`src/rtl/seg7_display_driver.sv`:
```
// Signed 13-bit value to 8-digit common-anode seven-segment display.
// Sequential double-dabble conversion, leading-zero blanking, 5-slot scan.
module seg7_display_driver #(
  parameter int unsigned REFRESH_DIV = 100000
) (
  input  logic               clk,
  input  logic               rst,
  input  logic signed [12:0] value_in,
  output logic [7:0]         an,
  output logic [6:0]         seg,
  output logic               dp,
  output logic               busy
);

  localparam int unsigned RW = (REFRESH_DIV > 1) ? $clog2(REFRESH_DIV) : 1;

  typedef enum logic [1:0] {IDLE, SHIFT, DONE} state_t;

  state_t             state;
  logic signed [12:0] shown_val;
  logic signed [12:0] conv_val;
  logic [12:0]        mag;
  logic [15:0]        bcd;
  logic [15:0]        bcd_adj;
  logic [3:0]         cnt;
  logic [3:0]         d0, d1, d2, d3;
  logic               neg;
  logic [12:0]        mag_in;

  logic [RW-1:0]      refresh_cnt;
  logic               refresh_wrap;
  logic [2:0]         scan_idx;
  logic [2:0]         scan_next;
  logic [2:0]         nsig;
  logic [3:0]         cur_digit;
  logic [6:0]         pos_seg;

  function automatic logic [6:0] digit_seg(input logic [3:0] d);
    case (d)
      4'd0:    digit_seg = 7'b1000000;
      4'd1:    digit_seg = 7'b1111001;
      4'd2:    digit_seg = 7'b0100100;
      4'd3:    digit_seg = 7'b0110000;
      4'd4:    digit_seg = 7'b0011001;
      4'd5:    digit_seg = 7'b0010010;
      4'd6:    digit_seg = 7'b0000010;
      4'd7:    digit_seg = 7'b1111000;
      4'd8:    digit_seg = 7'b0000000;
      4'd9:    digit_seg = 7'b0010000;
      default: digit_seg = 7'b1111111;
    endcase
  endfunction

  // Magnitude in 13 unsigned bits, so -4096 maps to 4096 without overflow.
  always_comb begin
    mag_in = $unsigned(value_in);
    if (value_in[12]) mag_in = ~$unsigned(value_in) + 13'd1;
  end

  always_comb begin
    bcd_adj = bcd;
    for (int unsigned i = 0; i < 4; i++) begin
      if (bcd[4*i +: 4] >= 4'd5) bcd_adj[4*i +: 4] = bcd[4*i +: 4] + 4'd3;
    end
  end

  always_ff @(posedge clk or posedge rst) begin
    if (rst) begin
      state     <= IDLE;
      shown_val <= '0;
      conv_val  <= '0;
      mag       <= '0;
      bcd       <= '0;
      cnt       <= '0;
      d0        <= '0;
      d1        <= '0;
      d2        <= '0;
      d3        <= '0;
      neg       <= 1'b0;
      busy      <= 1'b0;
    end else begin
      case (state)
        IDLE: begin
          if (value_in != shown_val) begin
            conv_val <= value_in;
            mag      <= mag_in;
            bcd      <= '0;
            cnt      <= '0;
            busy     <= 1'b1;
            state    <= SHIFT;
          end
        end
        SHIFT: begin
          {bcd, mag} <= {bcd_adj[14:0], mag, 1'b0};
          cnt        <= cnt + 4'd1;
          if (cnt == 4'd12) state <= DONE;
        end
        DONE: begin
          d0        <= bcd[3:0];
          d1        <= bcd[7:4];
          d2        <= bcd[11:8];
          d3        <= bcd[15:12];
          neg       <= conv_val[12];
          shown_val <= conv_val;
          busy      <= 1'b0;
          state     <= IDLE;
        end
        default: state <= IDLE;
      endcase
    end
  end

  assign refresh_wrap = (refresh_cnt == RW'(REFRESH_DIV - 1));

  // Outputs are registered against the next scan slot so an/seg change together.
  always_comb begin
    scan_next = scan_idx;
    if (refresh_wrap) scan_next = (scan_idx == 3'd4) ? 3'd0 : scan_idx + 3'd1;

    if (d3 != 4'd0)      nsig = 3'd4;
    else if (d2 != 4'd0) nsig = 3'd3;
    else if (d1 != 4'd0) nsig = 3'd2;
    else                 nsig = 3'd1;

    case (scan_next)
      3'd0:    cur_digit = d0;
      3'd1:    cur_digit = d1;
      3'd2:    cur_digit = d2;
      3'd3:    cur_digit = d3;
      default: cur_digit = 4'd0;
    endcase

    if (scan_next < nsig)             pos_seg = digit_seg(cur_digit);
    else if (scan_next == nsig && neg) pos_seg = 7'b0111111;
    else                               pos_seg = 7'b1111111;
  end

  always_ff @(posedge clk or posedge rst) begin
    if (rst) begin
      refresh_cnt <= '0;
      scan_idx    <= '0;
      an          <= 8'hFE;
      seg         <= 7'b1000000;
      dp          <= 1'b1;
    end else begin
      refresh_cnt <= refresh_wrap ? '0 : refresh_cnt + RW'(1);
      scan_idx    <= scan_next;
      an          <= ~(8'b1 << scan_next);
      seg         <= pos_seg;
      dp          <= 1'b1;
    end
  end

endmodule

```
`config.mk`:
```
export PLATFORM = ihp-sg13g2
export DESIGN_NAME = seg7_display_driver
export DESIGN_NICKNAME = d
export VERILOG_FILES = /design/src/rtl/seg7_display_driver.sv
export SDC_FILE = /design/constraint.sdc
export NUM_CORES = 1
export LEC_CHECK = 0
export ABC_CLOCK_PERIOD_IN_PS = 3100
export BUFFER_PORTS_ARGS = -buffer_cell sg13g2_buf_4
export CORE_MARGIN = 24
export CORE_UTILIZATION = 54
export CTS_BUF_LIST = sg13g2_buf_8
export DETAILED_ROUTE_END_ITERATION = 8
export PLACE_DENSITY = 0.74
export SLEW_MARGIN = 15
export SYNTH_ARGS = -nofsm -noshare
export SYNTH_HDL_FRONTEND = slang
export SYNTH_SLANG_ARGS = --single-unit
```
`constraint.sdc`:
```
create_clock -name clk -period 3.1 [get_ports clk]
set_input_delay 0.155 -clock clk [delete_from_list [all_inputs] [get_ports clk]]
set_output_delay 0.155 -clock clk [all_outputs]
set_load 0.05 [all_outputs]
```
==> results of run 1 <==
## cell usage after synthesis (all sizes together)
master	number	area (um^2)
a21o	16	205
a21oi	23	209
a221oi	5	72.6
a22oi	22	239
and2	8	72.6
and3	2	25.4
and4	8	118
buf	52	582
dfrbpq	113	5540
inv	32	176
mux2	49	891
nand2	53	396
nand2b	7	63.5
nand3	20	181
nand3b	3	38.1
nand4	16	174
nor2	39	290
nor2b	10	105
nor3	17	169
nor4	9	131
o21ai	58	526
or2	1	9.07
or3	1	12.7
or4	3	43.5
tiehi	1	7.26
xnor2	23	334
xor2	20	290
## how the worst max path moves through the flow
stage,to,slack [ns]
floorplan,an[0],0.80
CTS,seg[3],1.12
finish,seg[3],1.08
global placement,seg[3],1.19
detailed placement,seg[3],1.13
global route,seg[3],0.93
## power by group
part | switching [uW] | internal (uW)
clock network | 536 | 1170
registers | 242 | 2630
logic | 557 | 513
total | 1330 | 4310
## through the flow
stage | hold slack (ns) | cells | utilization, % | instance area, um^2 | power (uW)
after floorplan | 0.259 | 611 | - | 10900 | 3680
after global placement | 0.272 | 635 | 57.5 | 11100 | 3890
after detailed placement | 0.279 | 635 | 57.5 | 11100 | 3940
after CTS | 0.0585 | 699 | 63.9 | 12300 | 5660
after global routing | 0.0459 | 699 | 63.9 | 12300 | 5890
final | 0.0785 | 699 | 63.9 | 12300 | 5640
## state kept, by name, indices dropped and copies added (netlist names), 3 cells and up
name / flops
refresh_cnt: 17
bcd: 16
conv_val: 13
mag: 13
shown_val: 13
an: 8
seg: 7
cnt: 4
d0: 4
d1: 4
d2: 4
d3: 4
scan_idx: 3
## metal layers
metal | vias up | GRT usage, % | share of wire (%) | wire (um)
Metal1 | 2372 | - | - | -
Metal2 | 2092 | 17.8 | 55 | 9820
Metal3 | 98 | 10.0 | 41 | 7370
Metal4 | 0 | 0.0738 | 3.3 | 593
Metal5 | - | 0 | 0 | 0
## final cells by class
class	count	area, um^2	area share (%)
inverter	32	176	1.43
tie	1	7.26	0.0589
clock buffer	49	1160	9.38
multi-input combinational	413	4600	37.3
clock inverter	15	81.6	0.663
sequential	113	5540	44.9
timing repair buffer	76	769	6.24
## cell families after synthesis
| group | share of synthesized area, % |
|---|---|
| AND/OR/NAND/NOR | 16.8 |
| AO/OA/AOI/OAI | 11.5 |
| flip-flops | 50.8 |
| buffers and inverters | 6.96 |
| multiplexers | 8.18 |
| XOR/XNOR | 5.73 |
| other | 0.0666 |
## critical path, stage by stage (launching register included)
cell and delay [ns]:
dfrbpq_1 0.21, nor2b_2 0.13, nand4_1 0.27, nor3_2 0.29
buf_1 0.23, mux2_2 0.22, a21o_2 0.17, and4_2 0.12
o21ai_1 0.10, nand4_1 0.14
==> flow_summary.yaml, run 1 <==
synth:
  netlist_area_um2: 10900
  yosys_warnings: 1
  ys_types: 39
  ys_ff_latch: 113
  seq_area_frac_synth_pct: 50.8
  avgSynthCellArea_um2: 17.8
  synth_nets: 626
  syn-instance-count: 611
setup_path:
  r2r_start: "refresh_cnt[7]"
  ff2ff_path_depth: 9
  cp-start-kind: "flip-flop"
  cp.required_ns: 3.25
  arrival_ns: 2.17
  crit_start: "refresh_cnt[7]"
  regToRegEndpoint: "seg[3]"
  r2r_slack_ns: 1.08
  cp_max_fo: 8
  crit_type: "flip-flop to flip-flop"
  cp-end-kind: "flip-flop"
route:
  routed_wl_um: 17800
  dr.pass1.iters: 4
  num_vias: 4562
  wl_per_cell_um: 25.4
  drc: 0
  drtIter0Drc: 284
  viasPerCell: 6.53
  ant_nets: 0
grt:
  grt_max_degree: 17
  track_usage_pct: 6.76
  globalRoute.totalOverflow: 0
  grt_pass1_wl_um: 29300
  antenna_found_initial: 0
  grt_pass1_vias: 4573
finish:
  syn2layout_area_growth_pct: 13.1
  layout.nets: 701
  n_antenna_cell: 0
  layout-drive-gt1-share_pct: 13.9
  fillCellCount: 950
  final_common_cell: "dfrbpq_1"
  layout_common_cells: "113 x dfrbpq_1, 58 x o21ai_1, 50 x nand2_1, 49 x buf_8, 48 x mux2_1"
hold_path:
  hold_path_class: "input port to flip-flop"
  hold_path_depth: 2
  holdPathEnd: "conv_val[11]"
  hold_start: "value_in[11]"
timing:
  finClkSkew_ns: 0.00609
  finalSetupTns_ns: 0
  fin_crit_ns: 2.02
  worstMarginPinSlew_ns: 0.537
  rsz0062_at_grt: "false"
  setup_ws_ns: 1.08
  fanout_violations: 1
  final-setup-viol-count: 0
  slew_headroom_pct: 78.6
  max_freq_mhz: 495
  hold_viol: 0
  finalMaxSlewViolations: 0
  finalCritPeriodShare_pct: 65.1
floorplanning:
  die_area_um2: 36100
  rows: 36
  io_pins: 32
  die_h_um: 190
  start_util_pct: 56.6
  num_tap_cells: 0
  die_w_um: 190
  core_um2: 19300
placed_design:
  pre_cts_ws_ns: 1.13
  numPortBuffers: 30
  hpwl_um: 12500
  finalWeightedCongestion: 0.497
run:
  cap_violations: 0
power:
  leakage_uw: 0.517
  peakVddDrop_v: 0.00801
  p_per_area_nw_per_um2: 458
clocking:
  cts_tree: "done"
  numCtsBuffers: 49
  htree_levels: 5
  numClockSinks: 113
  cts_root_buf: "buf_8"
  cts_hold_buf: 0
  clockBufferDepth: 3
  ctsResizeCount: 0
  path_clk_slew_ns: 0.02
  cts_setup_buffers: 0
  clk_latency_ns: 0.29
outcome:
  failed_checks: "fanout limit"
  outcome: "finished with violations"
(Power assumes the default switching activity.)
==> inputs of run 2 (changes only) <==
--- a/config.mk
+++ b/config.mk
@@ -5,7 +5,7 @@
 export SDC_FILE = /design/constraint.sdc
 export NUM_CORES = 1
 export LEC_CHECK = 0
-export ABC_CLOCK_PERIOD_IN_PS = 3100
+export ABC_CLOCK_PERIOD_IN_PS = 1920
 export BUFFER_PORTS_ARGS = -buffer_cell sg13g2_buf_4
 export CORE_MARGIN = 24
 export CORE_UTILIZATION = 54
==> constraint.sdc (replaced) <==
create_clock -name clk -period 1.92 [get_ports clk]
set_input_delay 0.096 -clock clk [delete_from_list [all_inputs] [get_ports clk]]
set_output_delay 0.096 -clock clk [all_outputs]
set_load 0.05 [all_outputs]
==> run 2 against run 1 <==
Effect of this change: the flow still finishes with violations (fanout limit); sequential share of layout area fell by 0.97 points; non-clock buffer count rose by 22; design area rose by 2.2%; highest routed layer unchanged.
==> flow_summary.yaml, run 2 (synthesis results as in run 1) <==
placed_design:
  numPortBuffers: 30
  finalWeightedCongestion: 0.496
  hpwl_um: 12900
power:
  p_sw_uw: 2160
  combinationalPowerShare_pct: 19.4
  p_per_area_nw_per_um2: 726
  switching_share_pct: 23.6
  peakVddDrop_v: 0.00814
  p_clk_share_pct: 29.9
  leakage_uw: 0.508
  p_int_uw: 6980
  seq_power_share_pct: 50.7
finish:
  fin_util_pct: 65.4
  n_antenna_cell: 0
  top_register: "refresh_cnt"
  layout_common_cells: "113 x dfrbpq_1, 58 x o21ai_1, 53 x buf_1, 50 x nand2_1, 50 x buf_8"
  layout-drive-gt1-share_pct: 14.6
  largestRegisters: "refresh_cnt (17), bcd (16)"
  final_common_cell: "dfrbpq_1"
  layout.nets: 723
  largest_reg_flops: 17
  fillCellCount: 913
  syn2layout_area_growth_pct: 15.6
timing:
  worstMarginPinSlew_ns: 0.472
  finalMaxSlewViolations: 0
  rsz0062_at_grt: "false"
  fin_crit_ns: 1.78
  finClkSkew_ns: 0.00636
  hold_viol: 0
  finalSetupTns_ns: 0
  slew_headroom_pct: 81.2
  fanout_violations: 1
  final-setup-viol-count: 0
  finalCritPeriodShare_pct: 92.7
  max_freq_mhz: 562
run:
  cap_violations: 0
setup_path:
  r2r_slack_ns: 0.15
  cp-end-kind: "flip-flop"
  cp_max_fo: 7
  cp-start-kind: "input port"
  regToRegEndpoint: "seg[1]"
  crit_type: "input port to flip-flop"
  ff2ff_path_depth: 9
  cp.required_ns: 2.09
  arrival_ns: 1.95
  r2r_start: "refresh_cnt[0]"
floorplanning:
  start_util_pct: 56.6
  num_tap_cells: 0
  rows: 36
  die_area_um2: 36100
  io_pins: 32
  core_um2: 19300
  die_w_um: 190
  die_h_um: 190
outcome:
  failed_checks: "fanout limit"
  outcome: "finished with violations"
route:
  wl_per_cell_um: 24.6
  drtIter0Drc: 205
  ant_nets: 0
  routed_wl_um: 17700
  dr.pass1.iters: 4
  viasPerCell: 6.44
  num_vias: 4646
  drc: 0
  wl_metal2_um: 9470
  dr_wl_metal4_um: 951
  wl_metal3_um: 7330
grt:
  grt_pass1_vias: 4798
  grt_pass1_wl_um: 30000
  globalRoute.totalOverflow: 0
  antenna_found_initial: 0
  grt_max_degree: 17
  track_usage_pct: 6.86
hold_path:
  hold_path_depth: 2
  hold_path_class: "input port to flip-flop"
  hold_start: "value_in[4]"
  holdPathEnd: "conv_val[4]"
clocking:
  clk_latency_ns: 0.29
  numClockSinks: 113
  numCtsBuffers: 49
  path_clk_slew_ns: 0.02
  cts_tree: "done"
  htree_levels: 5
  cts_root_buf: "buf_8"
  clockBufferDepth: 3
  ctsResizeCount: 0
==> run 2: power groups by stage <==
stage          combinational, uW  clock (uW)  sequential, uW
6_report                    1770        2730            4630
2_1_floorplan               1360           0            4570
5_1_grt                     1960        2890            4710
4_1_cts                     1770        2760            4640
3_5_place_dp                1750           0            4660
3_3_place_gp                1690           0            4620
==> run 2: per-layer routing <==
| metal | GRT usage (%) | vias up | share of wire, % |
|---|---|---|---|
| Metal1 | - | 2414 | - |
| Metal2 | 17.9 | 2103 | 53 |
| Metal3 | 10.4 | 129 | 41 |
| Metal4 | 0.0738 | 0 | 5.4 |
| Metal5 | 0 | - | 0 |
==> run 2: repair_timing <==
| item | 4_1_cts | 5_1_grt |
|---|---|---|
| setup buffers | 0 | 4 |
| setup endpoints to repair | 0 | 6 |
| hold buffers | 1 | 7 |
| endpoints found under the hold margin | 1 | 7 |
==> run 2: worst max-delay path by stage <==
stage                                from  cells after the start  slack, ns              end
after CTS                  refresh_cnt[0]                      9       0.13  refresh_cnt[16]
after global routing       refresh_cnt[9]                     10      0.005           seg[6]
after global placement    refresh_cnt[16]                      9       0.21           seg[1]
final                         value_in[9]                     11       0.14          mag[11]
after floorplan            refresh_cnt[9]                      9       0.28           seg[1]
after detailed placement   refresh_cnt[0]                      9       0.14  refresh_cnt[16]
==> run 2: through the flow <==
stage          hold slack [ns]  std cells  worst slack [ns]  total power [uW]  cell area [um^2]
6_report                0.0268        721             0.140              9140             12600
5_1_grt                0.00392        721           0.00549              9560             12600
4_1_cts               0.000431        710             0.133              9160             12400
3_5_place_dp             0.278        645             0.145              6400             11200
3_3_place_gp             0.270        645             0.215              6310             11200
2_1_floorplan            0.225        611             0.277              5930             10900
==> run 2: worst max-delay path, stage by stage <==
cell	delay, ns
dlygate4sd3_1	0.36
buf_4	0.09
xor2_1	0.11
nor4_1	0.13
nand4_1	0.18
nor4_2	0.33
a21o_1	0.21
buf_8	0.09
buf_1	0.14
a221oi_1	0.07
a21o_1	0.13
==> run 2: cell type report <==
class / count / area (um^2) / share of cell area, %
tie: 1 / 7.26 / 0.0576
inverter: 32 / 178 / 1.41
clock buffer: 49 / 1160 / 9.18
sequential: 113 / 5540 / 44.0
timing repair buffer: 98 / 1040 / 8.26
clock inverter: 15 / 81.6 / 0.648
multi-input combinational: 413 / 4600 / 36.5
==> inputs of run 3 (changes only) <==
--- a/config.mk
+++ b/config.mk
@@ -7,6 +7,7 @@
 export LEC_CHECK = 0
 export ABC_CLOCK_PERIOD_IN_PS = 1920
 export BUFFER_PORTS_ARGS = -buffer_cell sg13g2_buf_4
+export CORE_ASPECT_RATIO = 1.2
 export CORE_MARGIN = 24
 export CORE_UTILIZATION = 54
 export CTS_BUF_LIST = sg13g2_buf_8
==> run 3 against run 2 <==
Effect of this change: the flow still finishes with violations (fanout limit); sequential share of layout area up 0.17 points; global-route usage up 0.14 points; critical path depth down 1; critical path type is now flip-flop to flip-flop.
==> flow_summary.yaml, run 3 (synthesis results as in run 1) <==
clocking:
  htree_levels: 5
  cts_root_buf: "buf_8"
  ctsResizeCount: 0
  numCtsBuffers: 49
  path_clk_slew_ns: 0.02
  cts_tree: "done"
  numClockSinks: 113
  clockBufferDepth: 3
  clk_latency_ns: 0.30
placed_design:
  numPortBuffers: 30
  finalWeightedCongestion: 0.522
  placed_area_um2: 11200
  hpwl_um: 13100
setup_path:
  crit_type: "flip-flop to flip-flop"
  regToRegEndpoint: "seg[1]"
  r2r_slack_ns: 0.19
  ff2ff_path_depth: 10
  cp.required_ns: 2.10
  cp-start-kind: "flip-flop"
  cp_max_fo: 6
  r2r_start: "refresh_cnt[0]"
  arrival_ns: 1.91
  cp-end-kind: "flip-flop"
timing:
  final-setup-viol-count: 0
  fanout_violations: 1
  worstMarginPinSlew_ns: 0.530
  finalMaxSlewViolations: 0
  finalSetupTns_ns: 0
  hold_viol: 0
  finalCritPeriodShare_pct: 90.4
  fin_crit_ns: 1.73
  max_freq_mhz: 576
  finClkSkew_ns: 0.00698
  rsz0062_at_grt: "false"
  slew_headroom_pct: 78.9
finish:
  largestRegisters: "refresh_cnt (17), bcd (16)"
  layout-drive-gt1-share_pct: 14.6
  syn2layout_area_growth_pct: 15.1
  fin_util_pct: 64.0
  top_register: "refresh_cnt"
  final_common_cell: "dfrbpq_1"
  n_antenna_cell: 0
  largest_reg_flops: 17
  fin_area_um2: 12500
  layout_common_cells: "113 x dfrbpq_1, 58 x o21ai_1, 57 x buf_1, 51 x buf_8, 50 x nand2_1"
  layout.nets: 721
route:
  num_vias: 4689
  wl_per_cell_um: 25.2
  drtIter0Drc: 265
  routed_wl_um: 18200
  dr_wl_metal4_um: 858
  wl_metal3_um: 7120
  viasPerCell: 6.52
  drc: 0
  wl_metal2_um: 10200
  ant_nets: 0
  dr.pass1.iters: 4
outcome:
  failed_checks: "fanout limit"
  outcome: "finished with violations"
floorplanning:
  core_um2: 19600
  io_pins: 32
  die_area_um2: 36200
  start_util_pct: 55.6
  rows: 40
  die_h_um: 204
  die_w_um: 178
  num_tap_cells: 0
power:
  leakage_uw: 0.535
  p_per_area_nw_per_um2: 729
  peakVddDrop_v: 0.00754
grt:
  track_usage_pct: 7.00
  globalRoute.totalOverflow: 0
  antenna_found_initial: 0
  grt_pass1_wl_um: 29700
  grt_pass1_vias: 4681
  grt_max_degree: 17
hold_path:
  hold_path_depth: 2
  holdPathEnd: "conv_val[10]"
  hold_start: "value_in[10]"
  hold_path_class: "input port to flip-flop"
run:
  cap_violations: 0
[run 3: changes by cell type in the layout (fill, tap and decap cells not counted)]
cell / change
buf_1: +4
buf_8: +1
buf_4: +1
dlygate4sd3_1: -6
buf_2: -2
[run 3: metrics by stage]
| step | hold WS, ns | total power, uW | cells | worst slack, ns |
|---|---|---|---|---|
| floorplan | 0.225 | 5930 | 611 | 0.277 |
| CTS | 0.000266 | 9170 | 715 | 0.0914 |
| detailed placement | 0.274 | 6390 | 650 | 0.104 |
| global route | 0.00122 | 9540 | 719 | 0.00308 |
| finish | 0.0163 | 9150 | 719 | 0.185 |
| global placement | 0.271 | 6310 | 650 | 0.210 |
[run 3: per-layer routing]
metal	GRT usage, %	vias to the layer above	share of wire [%]
Metal4	0.123	0	4.7
Metal1	-	2408	-
Metal2	19.3	2154	56
Metal5	0	-	0
Metal3	9.59	127	39
[run 3: worst max path at each step]
stage / start / end / slack, ns / cells past startpoint
6_report: refresh_cnt[0] / seg[1] / 0.19 / 10
5_1_grt: refresh_cnt[0] / refresh_cnt[15] / 0.003 / 10
4_1_cts: refresh_cnt[14] / seg[1] / 0.09 / 8
3_5_place_dp: refresh_cnt[14] / seg[1] / 0.10 / 8
3_3_place_gp: refresh_cnt[16] / seg[1] / 0.21 / 9
2_1_floorplan: refresh_cnt[9] / seg[1] / 0.28 / 9
[run 3: final cells by class]
class                   instances  area (um^2)
clock buffers                  49         1160
multi-input cells             413         4600
flip-flops and latches        113         5540
inverters                      32          178
fillers                       917         7050
tie cells                       1         7.26
clock inverters                15         81.6
repair buffers                 96          991
[run 3: what timing repair did]
| item | in CTS | in global routing |
|---|---|---|
| setup endpoints to repair | 0 | 6 |
| setup buffers | 0 | 3 |
| hold buffers | 1 | 1 |
| endpoints found under the hold margin | 1 | 1 |
[run 3: power breakdown]
group,internal [uW],switching [uW]
clock,1880,863
sequential,4240,394
combinational,853,907
total,6980,2160
[run 3: worst max-delay path: stages, from the launching register on]
cell      delay [ns]
dfrbpq_1        0.22
and4_1          0.20
and2_1          0.12
buf_1           0.14
nand4_1         0.14
nand4_1         0.07
buf_1           0.15
nand2_1         0.18
a22oi_1         0.18
o21ai_1         0.09
a21o_1          0.12
